--- src/rtl/sr_cmd_debounce.sv ---
// Command front end for the clocked S-R flip-flop: synchronizes and debounces two raw buttons,
// never drives S and R together. Define SR_PULSE_EN for single-cycle S/R pulses instead of levels.
module sr_cmd_debounce #(
    parameter int unsigned DEB_CYCLES = 4,
    parameter int unsigned CNT_W      = 16
) (
    input  logic clk,
    input  logic rst_n,
    input  logic btn_set,
    input  logic btn_rst,
    output logic S,
    output logic R,
    output logic conflict
);

    typedef enum logic [1:0] {
        ST_IDLE  = 2'd0,
        ST_SET   = 2'd1,
        ST_RESET = 2'd2,
        ST_LOCK  = 2'd3
    } state_t;

    localparam logic [CNT_W-1:0] CNT_LAST = CNT_W'(DEB_CYCLES - 1);
    localparam logic [CNT_W-1:0] CNT_ONE  = CNT_W'(1);
    localparam logic [CNT_W-1:0] CNT_ZERO = {CNT_W{1'b0}};

    logic             sync1_set_r, sync_set_r;
    logic             sync1_rst_r, sync_rst_r;
    logic             deb_set_r, deb_rst_r;
    logic [CNT_W-1:0] cnt_set_r, cnt_rst_r;
    state_t           state_r, state_s;
    logic             s_r, r_r, conflict_r;
    logic             s_nxt_s, r_nxt_s, conflict_nxt_s;

    // Two-flop synchronizers for both raw buttons
    always_ff @(posedge clk or negedge rst_n) begin
        if (!rst_n) begin
            sync1_set_r <= 1'b0;
            sync_set_r  <= 1'b0;
            sync1_rst_r <= 1'b0;
            sync_rst_r  <= 1'b0;
        end else begin
            sync1_set_r <= btn_set;
            sync_set_r  <= sync1_set_r;
            sync1_rst_r <= btn_rst;
            sync_rst_r  <= sync1_rst_r;
        end
    end

    // Set-channel debounce: the counter only runs while the input disagrees with the stable value
    always_ff @(posedge clk or negedge rst_n) begin
        if (!rst_n) begin
            deb_set_r <= 1'b0;
            cnt_set_r <= CNT_ZERO;
        end else if (sync_set_r == deb_set_r) begin
            cnt_set_r <= CNT_ZERO;
        end else if (cnt_set_r == CNT_LAST) begin
            deb_set_r <= sync_set_r;
            cnt_set_r <= CNT_ZERO;
        end else begin
            cnt_set_r <= cnt_set_r + CNT_ONE;
        end
    end

    // Reset-channel debounce, identical to the set channel
    always_ff @(posedge clk or negedge rst_n) begin
        if (!rst_n) begin
            deb_rst_r <= 1'b0;
            cnt_rst_r <= CNT_ZERO;
        end else if (sync_rst_r == deb_rst_r) begin
            cnt_rst_r <= CNT_ZERO;
        end else if (cnt_rst_r == CNT_LAST) begin
            deb_rst_r <= sync_rst_r;
            cnt_rst_r <= CNT_ZERO;
        end else begin
            cnt_rst_r <= cnt_rst_r + CNT_ONE;
        end
    end

    // Next-state logic; a release of the owning button always wins over a new press of the other
    always_comb begin
        state_s = state_r;
        case (state_r)
            ST_IDLE: begin
                if (deb_set_r && deb_rst_r) begin
                    state_s = ST_LOCK;
                end else if (deb_set_r) begin
                    state_s = ST_SET;
                end else if (deb_rst_r) begin
                    state_s = ST_RESET;
                end else begin
                    state_s = ST_IDLE;
                end
            end
            ST_SET: begin
                if (!deb_set_r) begin
                    state_s = ST_IDLE;
                end else if (deb_rst_r) begin
                    state_s = ST_LOCK;
                end else begin
                    state_s = ST_SET;
                end
            end
            ST_RESET: begin
                if (!deb_rst_r) begin
                    state_s = ST_IDLE;
                end else if (deb_set_r) begin
                    state_s = ST_LOCK;
                end else begin
                    state_s = ST_RESET;
                end
            end
            ST_LOCK: begin
                if (!deb_set_r && !deb_rst_r) begin
                    state_s = ST_IDLE;
                end else begin
                    state_s = ST_LOCK;
                end
            end
            default: state_s = ST_IDLE;
        endcase
    end

    // Output decode from the next state so outputs change on the same edge as the state
    always_comb begin
        s_nxt_s        = 1'b0;
        r_nxt_s        = 1'b0;
        conflict_nxt_s = (state_s == ST_LOCK);
`ifdef SR_PULSE_EN
        if (state_r == ST_IDLE) begin
            s_nxt_s = (state_s == ST_SET);
            r_nxt_s = (state_s == ST_RESET);
        end else begin
            s_nxt_s = 1'b0;
            r_nxt_s = 1'b0;
        end
`else
        s_nxt_s = (state_s == ST_SET);
        r_nxt_s = (state_s == ST_RESET);
`endif
    end

    // State and output registers
    always_ff @(posedge clk or negedge rst_n) begin
        if (!rst_n) begin
            state_r    <= ST_IDLE;
            s_r        <= 1'b0;
            r_r        <= 1'b0;
            conflict_r <= 1'b0;
        end else begin
            state_r    <= state_s;
            s_r        <= s_nxt_s;
            r_r        <= r_nxt_s;
            conflict_r <= conflict_nxt_s;
        end
    end

    assign S        = s_r;
    assign R        = r_r;
    assign conflict = conflict_r;

endmodule

--- config.mk ---
export PLATFORM = asap7
export DESIGN_NAME = sr_cmd_debounce
export DESIGN_NICKNAME = d
export VERILOG_FILES = /design/src/rtl/sr_cmd_debounce.sv
export SDC_FILE = /design/constraint.sdc
export NUM_CORES = 1
export LEC_CHECK = 0
export BUFFER_PORTS_ARGS = -buffer_cell BUFx3_ASAP7_75t_R
export CAP_MARGIN = 20
export CORE_MARGIN = 2
export CORE_UTILIZATION = 40
export CORNER = BC
export CTS_CLUSTER_SIZE = 24
export DETAILED_ROUTE_END_ITERATION = 7
export GPL_ROUTABILITY_DRIVEN = 0
export PLACE_DENSITY = 0.6
export SLEW_MARGIN = 0
export SYNTH_ARGS = -nofsm -noshare
export SYNTH_HDL_FRONTEND = slang
export SYNTH_SLANG_ARGS = --single-unit
--- constraint.sdc ---
# times in ps, capacitances in fF
create_clock -name clk -period 235 [get_ports clk]
set_input_delay 47 -clock clk [delete_from_list [all_inputs] [get_ports clk]]
set_output_delay 47 -clock clk [all_outputs]
set_load 3 [all_outputs]
Yosys cells after proc, flatten, opt, wreduce, memory -nomap -nowiden
Index checks and enable logic that the tools add are counted.
Operators by class
  add/subtract/negate cells: 2
  equality and inequality tests: 10
  multiplexer cells: 13
  bitwise logic cells: 2
  reductions and logical operators: 7
Operator list (count)
  $mux 16: 4
  $add 16x1->16 const B: 2
  $eq 16x2->1 const B: 2
  $mux 2: 7
  $eq 2x2->1 const B: 4
  $pmux 2 s4: 1
  $eq 2x1->1 const B: 2
  $reduce_and 2->1: 2
  $eq 1x1->1: 2
  $logic_and 1x1->1: 2
  $logic_not 1->1: 2
  $logic_not 2->1: 1
  $not 1->1: 2
  $mux 1: 1
Word-level totals
  register bits: 43
  output and inout port bits: 3

Longest topological paths before layout
Gate-level depths: netlist of run 1.
  word-level depth: 5
  mapped depth: 5

Worst setup path before layout of run 1
OpenSTA, ideal clock, no wires.
  path kind: register to register
  from: reg cnt_rst_r[0]
  to: reg cnt_rst_r[15]
  arrival time: 165.2 ps
  required time: 220.3 ps
  setup slack: 55.1 ps
  cell stages (with the launch flop): 6
  path buffers: 1
  clock period less this slack: 179.9 ps
  path through: DFFASRHQNx1 -> OR4x1 -> BUFx3 -> NOR2x1 -> AND5x1 -> OA21x2
On the way
  cells in the longest elaborated chain, start to end: 3
RTL lines
  start, declared: RTL line 30  | logic [CNT_W-1:0] cnt_set_r, cnt_rst_r;
  start signal, assigned: RTL line 76  | cnt_rst_r <= cnt_rst_r + CNT_ONE;
  $add 16x1->16 or $eq 16x2->1 (tied branches): RTL line 76, 72
  $mux 16 (*): RTL line 72  | end else if (cnt_rst_r == CNT_LAST) begin
  $mux 16 (*): RTL line 70  | end else if (sync_rst_r == deb_rst_r) begin
Every way passes the cells marked *; elsewhere a longest branch is shown, timed or not.
A chain may end at the register's enable or synchronous reset.

Worst setup path in the final report of run 1
Same ends and word-level chain as after synthesis.

==> impl_metrics.env, run 1 <==
export IMPL_dpl_cell_count=287
export IMPL_cts_buffers=5
export IMPL_syn_inst=183
export IMPL_synth_main_ff_cell="DFFASRHQNx1"
export IMPL_numClockSinks=43
export IMPL_total_power_uw=654
export IMPL_yosysSeqAreaShare=0.542
export IMPL_clk_pin_slew_worst_paths_ps=27
export IMPL_critical_path_required_ps=262
export IMPL_tightest_slew_ps=102
export IMPL_cts_root_buf="BUFx2"
export IMPL_reg2reg_depth=4
export IMPL_crit_type="reg2reg"
export IMPL_num_io_pins=7
export IMPL_syn_area_um2=30.1
export IMPL_final_hold_violation_count=0
export IMPL_yosysTopAreaCellShare=0.542
export IMPL_dr_pass1_iters=4
export IMPL_startpoint_type="register"
export IMPL_portBuffers=6
export IMPL_wl_um=452
export IMPL_crit_path_end="cnt_rst_r[15]"
export IMPL_synth_seq_cells=43
export IMPL_status="completed"
export IMPL_multiInputGateArea_um2=12.7
export IMPL_clock_skew_ps=3.14
export IMPL_drive_gt1_frac=0.206
export IMPL_slew_viol_final=0
export IMPL_switching_share=0.367
export IMPL_grt_ovfl_total=0
export IMPL_ff_latch_area_um2=16.3
export IMPL_dp_hpwl_um=319
export IMPL_clock_latency_ps=39
export IMPL_synthDistinctLibCells=28
export IMPL_r2r_start="cnt_rst_r[0]"
export IMPL_num_antenna_cells=0
export IMPL_ys_warn_count=1
export IMPL_p_seq_frac=0.440
export IMPL_floorplan_core_area_um2=71.9
export IMPL_reg2reg_to="cnt_rst_r[15]"
export IMPL_drc=0
export IMPL_die_x_um=12.7
export IMPL_detail_route_wl_per_cell_um=1.53
export IMPL_avgSynthCellArea_um2=0.164
export IMPL_crit_path_max_fanout=9
export IMPL_p_int_uw=414
export IMPL_die_h_um=12.7
export IMPL_switching_power_uw=240
export IMPL_peakVddDrop_mv=3.93
export IMPL_p_leak_nw=14.7
export IMPL_cts_buffer_depth=2
export IMPL_grt_first_pass_wirelength_um=790
export IMPL_fin_crit_sh=0.838
export IMPL_pwr_share_comb=0.311
export IMPL_final_cell_mix="DFFASRHQNx1, TIEHIx1, AND3x1"
export IMPL_finalSetupViolations=0
export IMPL_stdcell_count=295
export IMPL_async_reset_ff_frac=1.00
export IMPL_area_growth_synth_to_final_pct=14.9
export IMPL_grt_pass1_vias=1708
export IMPL_grt_usage=0.0362
export IMPL_clkPwrFrac=0.249
export IMPL_drtAntennaViolNets=0
export IMPL_cp_startpoint="cnt_rst_r[0]"
export IMPL_grt_max_degree=44
export IMPL_cts_setup_buffers=0
export IMPL_crit_arrival_ps=224
export IMPL_yosysTopAreaCell="DFFASRHQNx1"
export IMPL_drtIter0Drc=47
export IMPL_initial_core_util=0.419
export IMPL_max_slew_margin=0.681
export IMPL_fin_nets=237
export IMPL_max_cap_violations=0
export IMPL_tns_ps=0
export IMPL_cts_tree="done"
export IMPL_synth_area_leaders="DFFASRHQNx1, OAI21x1, AND3x1"
export IMPL_die_area_um2=161
export IMPL_via_count=1844
export IMPL_cellPowerDensity_mw_per_mm2=18900
export IMPL_r2r_setup_slack_ps=38
export IMPL_h_tree_depth=2
export IMPL_fill_cells=389
export IMPL_crit_path_end_kind="register"
export IMPL_finalCriticalPeriod_ps=197
export IMPL_hold_class="in2reg"
export IMPL_routed_via_density=6.25
export IMPL_rsz0062_at_grt="no"
export IMPL_fmax_ghz=5.08
export IMPL_row_count=31
-- metal layers --
layer	vias to the layer above	GRT usage	wire length, um
M1	707	-	-
M3	59	0.0655	203
M4	7	0.0105	26
M2	1071	0.0890	212
M7	-	0	0
M5	0	0.0125	10
M6	0	0	0
-- what timing repair did --
item / in CTS / in global routing
hold endpoints to repair: 0 / 1
hold buffers: 0 / 1
resized for setup: 0 / 0
-- sequential cells by signal, indices dropped and copies added (netlist names) --
name,count
cnt_rst_r,16
cnt_set_r,16
state_r,2
R,1
S,1
conflict,1
deb_rst_r,1
deb_set_r,1
sync1_rst_r,1
sync1_set_r,1
sync_rst_r,1
sync_set_r,1
-- worst max-delay path: stages, from the launching register on --
cell and delay, ps:
DFFASRHQNx1 62, OR4x1 50, NOR2x1 24, AND5x1 32, OA21x2 16
-- metrics by stage --
| step | hold WS (ps) | utilization | setup slack [ps] | area, um2 |
|---|---|---|---|---|
| after floorplan | 30.1 | - | 55.1 | 31.9 |
| after global placement | 31.0 | 0.469 | 45.0 | 33.7 |
| after detailed placement | 31.5 | 0.469 | 41.7 | 33.7 |
| after CTS | 1.14 | 0.480 | 37.2 | 34.5 |
| after global routing | 0.0351 | 0.481 | 31.9 | 34.6 |
| final | 2.60 | 0.481 | 38.0 | 34.6 |
-- cells in the mapped netlist (5+ instances only) --
cell / number
AND2x2: 7
AND3x1: 18
AND4x1: 8
DFFASRHQNx1: 43
INVx1: 11
NAND2x1: 13
OA211x2: 5
OA21x2: 6
OAI21x1: 15
OR3x1: 12
OR4x1: 8
XOR2x2: 6
-- worst min-delay path by stage --
stage	start	endpoint	cells after the start
after floorplan	rst_n	R	0
after global placement	sync1_rst_r	sync_rst_r	1
after detailed placement	sync1_rst_r	sync_rst_r	1
after CTS	btn_rst	sync1_rst_r	1
after global routing	btn_set	sync1_set_r	1
final	btn_set	sync1_set_r	1
-- layout make-up --
class | count | share of cell area
Tie cell | 43 | 0.0544
Inverter | 11 | 0.0139
Tap cell | 62 | 0.0523
Multi-Input combinational cell | 122 | 0.368
Clock buffer | 7 | 0.0223
Timing Repair Buffer | 7 | 0.0173
Sequential cell | 43 | 0.471
-- power by group through the flow --
stage	clock network [mW]	logic, mW	registers [mW]
after floorplan	0	0.191	0.282
after global placement	0	0.204	0.293
after detailed placement	0	0.204	0.295
after CTS	0.167	0.205	0.288
after global routing	0.174	0.216	0.291
final	0.163	0.203	0.288
-- logic make-up (layout without fill, tap and decap cells) --
family	Yosys count	in the layout	synth area share
and+or+nand+nor	82	82	0.258
DFF	43	43	0.542
AOI/OAI and AO/OA	34	34	0.134
buffers and inverters	17	25	0.0334
xor gates and xnor gates	6	6	0.0320
other	1	43	0.00145
Power figures use the tool's default switching activity.
==> run 2, diff against run 1 <==
Settings changed: PLACE_DENSITY 0.6 to 0.62.
Clock period 235 ps to 180 ps, I/O delays scaled along.
==> run 2 against run 1 <==
Compared with the run above:
- the run now ends with negative hold slack unresolved
- hold slack got worse by 7.6 ps
- fmax rose by 14%
- global-route usage is 0.22 points higher
- setup slack worse by 31 ps
- sequential share of layout area down 2.6 points
- clock power hardly changed
- core utilization up 2.8 points
- count of clock-buffer cells in the layout is 1 lower
- critical path type unchanged
==> impl_metrics.env, run 2 (synthesized netlist as in run 1, its figures left out) <==
export IMPL_row_count=31
export IMPL_m4_usage=0.0112
export IMPL_crit_path_max_fanout=9
export IMPL_routed_via_density=6.16
export IMPL_area_growth_synth_to_final_pct=21.6
export IMPL_busiest_layer="M2"
export IMPL_max_slew_margin=0.624
export IMPL_num_io_pins=7
export IMPL_max_cap_violations=0
export IMPL_use_m3=0.0719
export IMPL_crit_type="reg2reg"
export IMPL_fin_nets=263
export IMPL_cts_buffer_depth=2
export IMPL_cts_tree="done"
export IMPL_h_tree_depth=2
export IMPL_hold_ws_ps=-4.96
export IMPL_grt_ovfl_total=0
export IMPL_via_count=1977
export IMPL_final_hold_violation_count=6
export IMPL_p_leak_nw=17.9
export IMPL_placed_area_um2=35.8
export IMPL_dp_hpwl_um=342
export IMPL_worstPathCellList="OR4x2 -> OR4x1 -> OAI21x1 -> AND3x2"
export IMPL_drtAntennaViolNets=0
export IMPL_drc=0
export IMPL_critical_path_buf_inv_count=0
export IMPL_drtIter0Drc=43
export IMPL_clock_latency_ps=41
export IMPL_cellPowerDensity_mw_per_mm2=23100
export IMPL_grt_usage=0.0384
export IMPL_cts_root_buf="BUFx2"
export IMPL_rsz0062_at_grt="no"
export IMPL_critical_path_required_ps=210
export IMPL_detail_route_wl_per_cell_um=1.51
export IMPL_m2_usage=0.0923
export IMPL_portBuffers=6
export IMPL_num_antenna_cells=0
export IMPL_violations="negative hold slack"
export IMPL_design_area_um2=36.6
export IMPL_grt_first_pass_wirelength_um=832
export IMPL_wl_um=485
export IMPL_tightest_slew_ps=120
export IMPL_reg_top3="cnt_rst_r x16, cnt_set_r x16, state_r x2"
export IMPL_numClockSinks=43
export IMPL_clock_skew_ps=4.71
export IMPL_wl_m4_um=32
export IMPL_crit_path_end_kind="register"
export IMPL_cpPeakStageDelay_ps=48
export IMPL_clk_pin_slew_worst_paths_ps=30
export IMPL_fmax_ghz=5.78
export IMPL_wl_m2_um=207
export IMPL_crit_arrival_ps=203
export IMPL_die_h_um=12.7
export IMPL_grt_max_degree=44
export IMPL_tns_ps=0
export IMPL_drive_gt1_frac=0.290
export IMPL_floorplan_core_area_um2=71.9
export IMPL_finalSetupViolations=0
export IMPL_reg2reg_depth=4
export IMPL_die_area_um2=161
export IMPL_fin_crit_sh=0.961
export IMPL_hold_class="in2async"
export IMPL_crit_family="simple AND/OR/NAND/NOR gates"
export IMPL_status="finished with violations"
export IMPL_crit_cells=4
export IMPL_die_x_um=12.7
export IMPL_initial_core_util=0.419
export IMPL_peakVddDrop_mv=5.41
export IMPL_final_cell_mix="DFFASRHQNx1, TIEHIx1, BUFx3"
export IMPL_dr_wl_m3_um=237
export IMPL_startpoint_type="register"
export IMPL_fin_util=0.509
export IMPL_slew_viol_final=0
export IMPL_grt_pass1_vias=1825
export IMPL_cts_buffers=5
export IMPL_critPathSlowestCell="DFFASRHQNx1"
export IMPL_finalCriticalPeriod_ps=173
export IMPL_dr_pass1_iters=3
==> run 2: cell count changes in the layout (fill, tap and decap cells not counted) <==
cell    before  now
BUFx3        6   31
BUFx2        6    8
BUFx12       1    0
BUFx8        1    0
INVx3        0    1
OR4x1        8    7
OR4x2        1    2
==> run 2: path summary, 6_finish.rpt <==
| kind | from | to | slack (ps) |
|---|---|---|---|
| hold / removal | rst_n | cnt_set_r[10] | -5 |
| setup / recovery | cnt_set_r[0] | cnt_set_r[15] | 7 |
| setup reg to reg | cnt_set_r[0] | cnt_set_r[15] | 7 |
| hold reg to reg | sync1_rst_r | sync_rst_r | 31 |
| max in group asynchronous | rst_n | cnt_rst_r[12] | 144 |
| min in group clk | btn_rst | sync1_rst_r | 3 |
==> run 2: report_power, final <==
group	leakage (nW)	total [mW]	switching [mW]	internal [mW]
registers	4.53	0.340	0.0298	0.310
clock network	0.310	0.163	0.115	0.0480
logic	13.1	0.344	0.181	0.163
==> run 2: timing repair <==
item | in CTS | in global routing
setup endpoints to repair | 2 | 3
hold buffers | 2 | 0
endpoints found under the hold margin | 2 | 0
gates resized for setup | 1 | 0
setup buffers | 0 | 1
==> run 2: metrics by stage <==
| step | total power, mW | worst slack, ps | cells |
|---|---|---|---|
| 4_1_cts | 0.851 | 1.91 | 320 |
| 3_5_place_dp | 0.690 | 1.01 | 311 |
| 5_1_grt | 0.886 | 2.99 | 321 |
| 3_3_place_gp | 0.689 | 3.29 | 311 |
| 6_report | 0.847 | 6.94 | 321 |
| 2_1_floorplan | 0.617 | 0.0945 | 225 |
==> run 2: worst register-to-register path: stages, from the launching register on <==
cell	delay, ps
DFFASRHQNx1	48
OR4x2	44
OR4x1	37
OAI21x1	12
AND3x2	21
==> run 2: layout make-up <==
| type | instances | area (um2) |
|---|---|---|
| Multi-Input combinational cell | 122 | 12.8 |
| Fill cell | 388 | 35.3 |
| Timing Repair Buffer | 33 | 2.86 |
| Tap cell | 62 | 1.81 |
| Clock buffer | 6 | 0.437 |
| Sequential cell | 43 | 16.3 |
| Clock inverter | 1 | 0.0729 |
| Tie cell | 43 | 1.88 |
| Inverter | 11 | 0.481 |
==> run 2: per-layer routing <==
| metal | vias to the layer above | part of all wire |
|---|---|---|
| M4 | 7 | 0.066 |
| M1 | 759 | - |
| M6 | 0 | 0 |
| M5 | 0 | 0.014 |
| M7 | - | 0 |
| M2 | 1127 | 0.43 |
| M3 | 84 | 0.49 |
==> run 3, diff against run 2 <==
Settings changed: ABC_CLOCK_PERIOD_IN_PS set to 170, PLACE_DENSITY 0.62 to 0.6.
Clock period 180 ps to 170 ps, I/O delays scaled along.
==> run 3 against run 2 <==
Compared with the run above:
- the flow finishes with violations (negative setup slack)
- core utilization is 1.7 points higher
- global-route usage is essentially flat
- register-to-register slack lost 9 ps
- highest routed layer unchanged
- clock skew fell by 0.11 ps
- final area increased by 3.3%
- critical path type unchanged
==> impl_metrics.env, run 3 (synthesized netlist as in run 1, its figures left out) <==
export IMPL_final_cell_mix="DFFASRHQNx1, TIEHIx1, BUFx3"
export IMPL_drive_gt1_frac=0.327
export IMPL_h_tree_depth=2
export IMPL_portBuffers=6
export IMPL_final_hold_violation_count=0
export IMPL_floorplan_core_area_um2=71.9
export IMPL_dr_pass1_iters=3
export IMPL_dpl_cell_count=318
export IMPL_cts_root_buf="BUFx2"
export IMPL_wl_m2_um=216
export IMPL_critical_path_required_ps=196
export IMPL_numClockSinks=43
export IMPL_num_antenna_cells=0
export IMPL_layout_setup_ws_ps=-1.62
export IMPL_grt_ovfl_total=0
export IMPL_cellPowerDensity_mw_per_mm2=25400
export IMPL_grt_max_degree=44
export IMPL_finalCriticalPeriod_ps=172
export IMPL_slew_viol_final=0
export IMPL_drc=0
export IMPL_hold_class="in2async"
export IMPL_cpPeakStageDelay_ps=53
export IMPL_row_count=31
export IMPL_crit_type="reg2reg"
export IMPL_clock_skew_ps=4.60
export IMPL_die_x_um=12.7
export IMPL_cts_tree="done"
export IMPL_area_growth_synth_to_final_pct=25.7
export IMPL_dr_wl_m3_um=228
export IMPL_crit_arrival_ps=197
export IMPL_peakVddDrop_mv=7.56
export IMPL_reg_top3="cnt_rst_r x16, cnt_set_r x16, state_r x2"
export IMPL_crit_path_max_fanout=5
export IMPL_clock_latency_ps=40
export IMPL_finalSetupViolations=1
export IMPL_drtIter0Drc=35
export IMPL_grt_usage=0.0381
export IMPL_drtAntennaViolNets=0
export IMPL_detail_route_wl_per_cell_um=1.47
export IMPL_p_leak_nw=19.5
export IMPL_worstPathCellList="OR4x2 -> OR4x1 -> OAI21x1 -> AND3x2"
export IMPL_wl_um=485
export IMPL_grt_pass1_vias=1850
export IMPL_cts_buffer_depth=2
export IMPL_fin_nets=273
export IMPL_num_io_pins=7
export IMPL_stdcell_count=331
export IMPL_fmax_ghz=5.83
export IMPL_grt_first_pass_wirelength_um=839
export IMPL_critical_path_buf_inv_count=0
export IMPL_status="finished with violations"
export IMPL_fin_crit_sh=1.01
export IMPL_violations="negative setup slack"
export IMPL_startpoint_type="register"
export IMPL_clk_pin_slew_worst_paths_ps=29
export IMPL_initial_core_util=0.419
export IMPL_die_h_um=12.7
export IMPL_cts_buffers=5
export IMPL_critPathSlowestCell="DFFASRHQNx1"
export IMPL_via_count=2003
export IMPL_placed_area_um2=36.5
export IMPL_crit_family="simple AND/OR/NAND/NOR gates"
export IMPL_dp_hpwl_um=344
export IMPL_dr_max_layer_used="M5"
export IMPL_design_area_um2=37.8
export IMPL_tightest_slew_ps=101
export IMPL_max_cap_violations=0
export IMPL_max_slew_margin=0.683
export IMPL_rsz0062_at_grt="yes"
export IMPL_die_area_um2=161
export IMPL_wl_m4_um=32
export IMPL_crit_path_end_kind="register"
export IMPL_routed_via_density=6.05
-- run 3: area by class of cell --
| cell class | instances | area [um2] |
|---|---|---|
| Fill cell | 379 | 34.0 |
| Sequential cell | 43 | 16.3 |
| Multi-Input combinational cell | 123 | 13.0 |
| Timing Repair Buffer | 42 | 3.62 |
| Tie cell | 43 | 1.88 |
| Tap cell | 62 | 1.81 |
| Clock buffer | 7 | 0.773 |
| Inverter | 11 | 0.481 |
-- run 3: worst paths after layout --
path                               from  slack, ps             to  cells after the start
max                        cnt_set_r[0]         -2  cnt_set_r[15]                      4
min                               rst_n          2  cnt_set_r[10]                      1
max reg2reg                cnt_set_r[0]         -2  cnt_set_r[15]                      4
min reg2reg                 sync1_rst_r         31     sync_rst_r                      1
max in group asynchronous         rst_n        142    sync1_rst_r                      1
min in group clk                btn_set         13    sync1_set_r                      3
-- run 3: per-layer routing --
layer / track usage / vias to the layer above
M7: 0 / -
M6: 0 / 0
M5: 0.00975 / 0
M4: 0.0139 / 10
M3: 0.0717 / 73
M2: 0.0909 / 1138
M1: - / 782
-- run 3: report_power, final --
group | switching, mW | internal [mW] | total [mW]
clock | 0.119 | 0.106 | 0.225
combinational | 0.194 | 0.180 | 0.374
sequential | 0.0353 | 0.328 | 0.363
-- run 3: timing repair --
action                                  CTS  global route
pin swaps                                 0             6
endpoints found under the setup margin    8             6
gates resized for setup                   2             0
hold buffers                              2             2
gates cloned                              0             1
hold endpoints to repair                  2             2
setup buffers                             0             1
-- run 3: worst reg2reg max path: stages (launching register included) --
cell and delay (ps):
DFFASRHQNx1 53, OR4x2 40, OR4x1 34, OAI21x1 11, AND3x2 21
-- run 3: metrics by stage --
step	util	power [mW]	TNS, ps	setup WS, ps	hold slack [ps]
6_report	0.526	0.962	-1.62	-1.62	1.80
5_1_grt	0.526	1.00	-7.75	-4.11	3.86
4_1_cts	0.522	0.964	-2.09	-2.09	0.630
3_5_place_dp	0.508	0.742	-1.57	-1.57	31.6
3_3_place_gp	0.508	0.740	0	0.898	31.5
2_1_floorplan	-	0.654	-35.7	-7.95	17.1
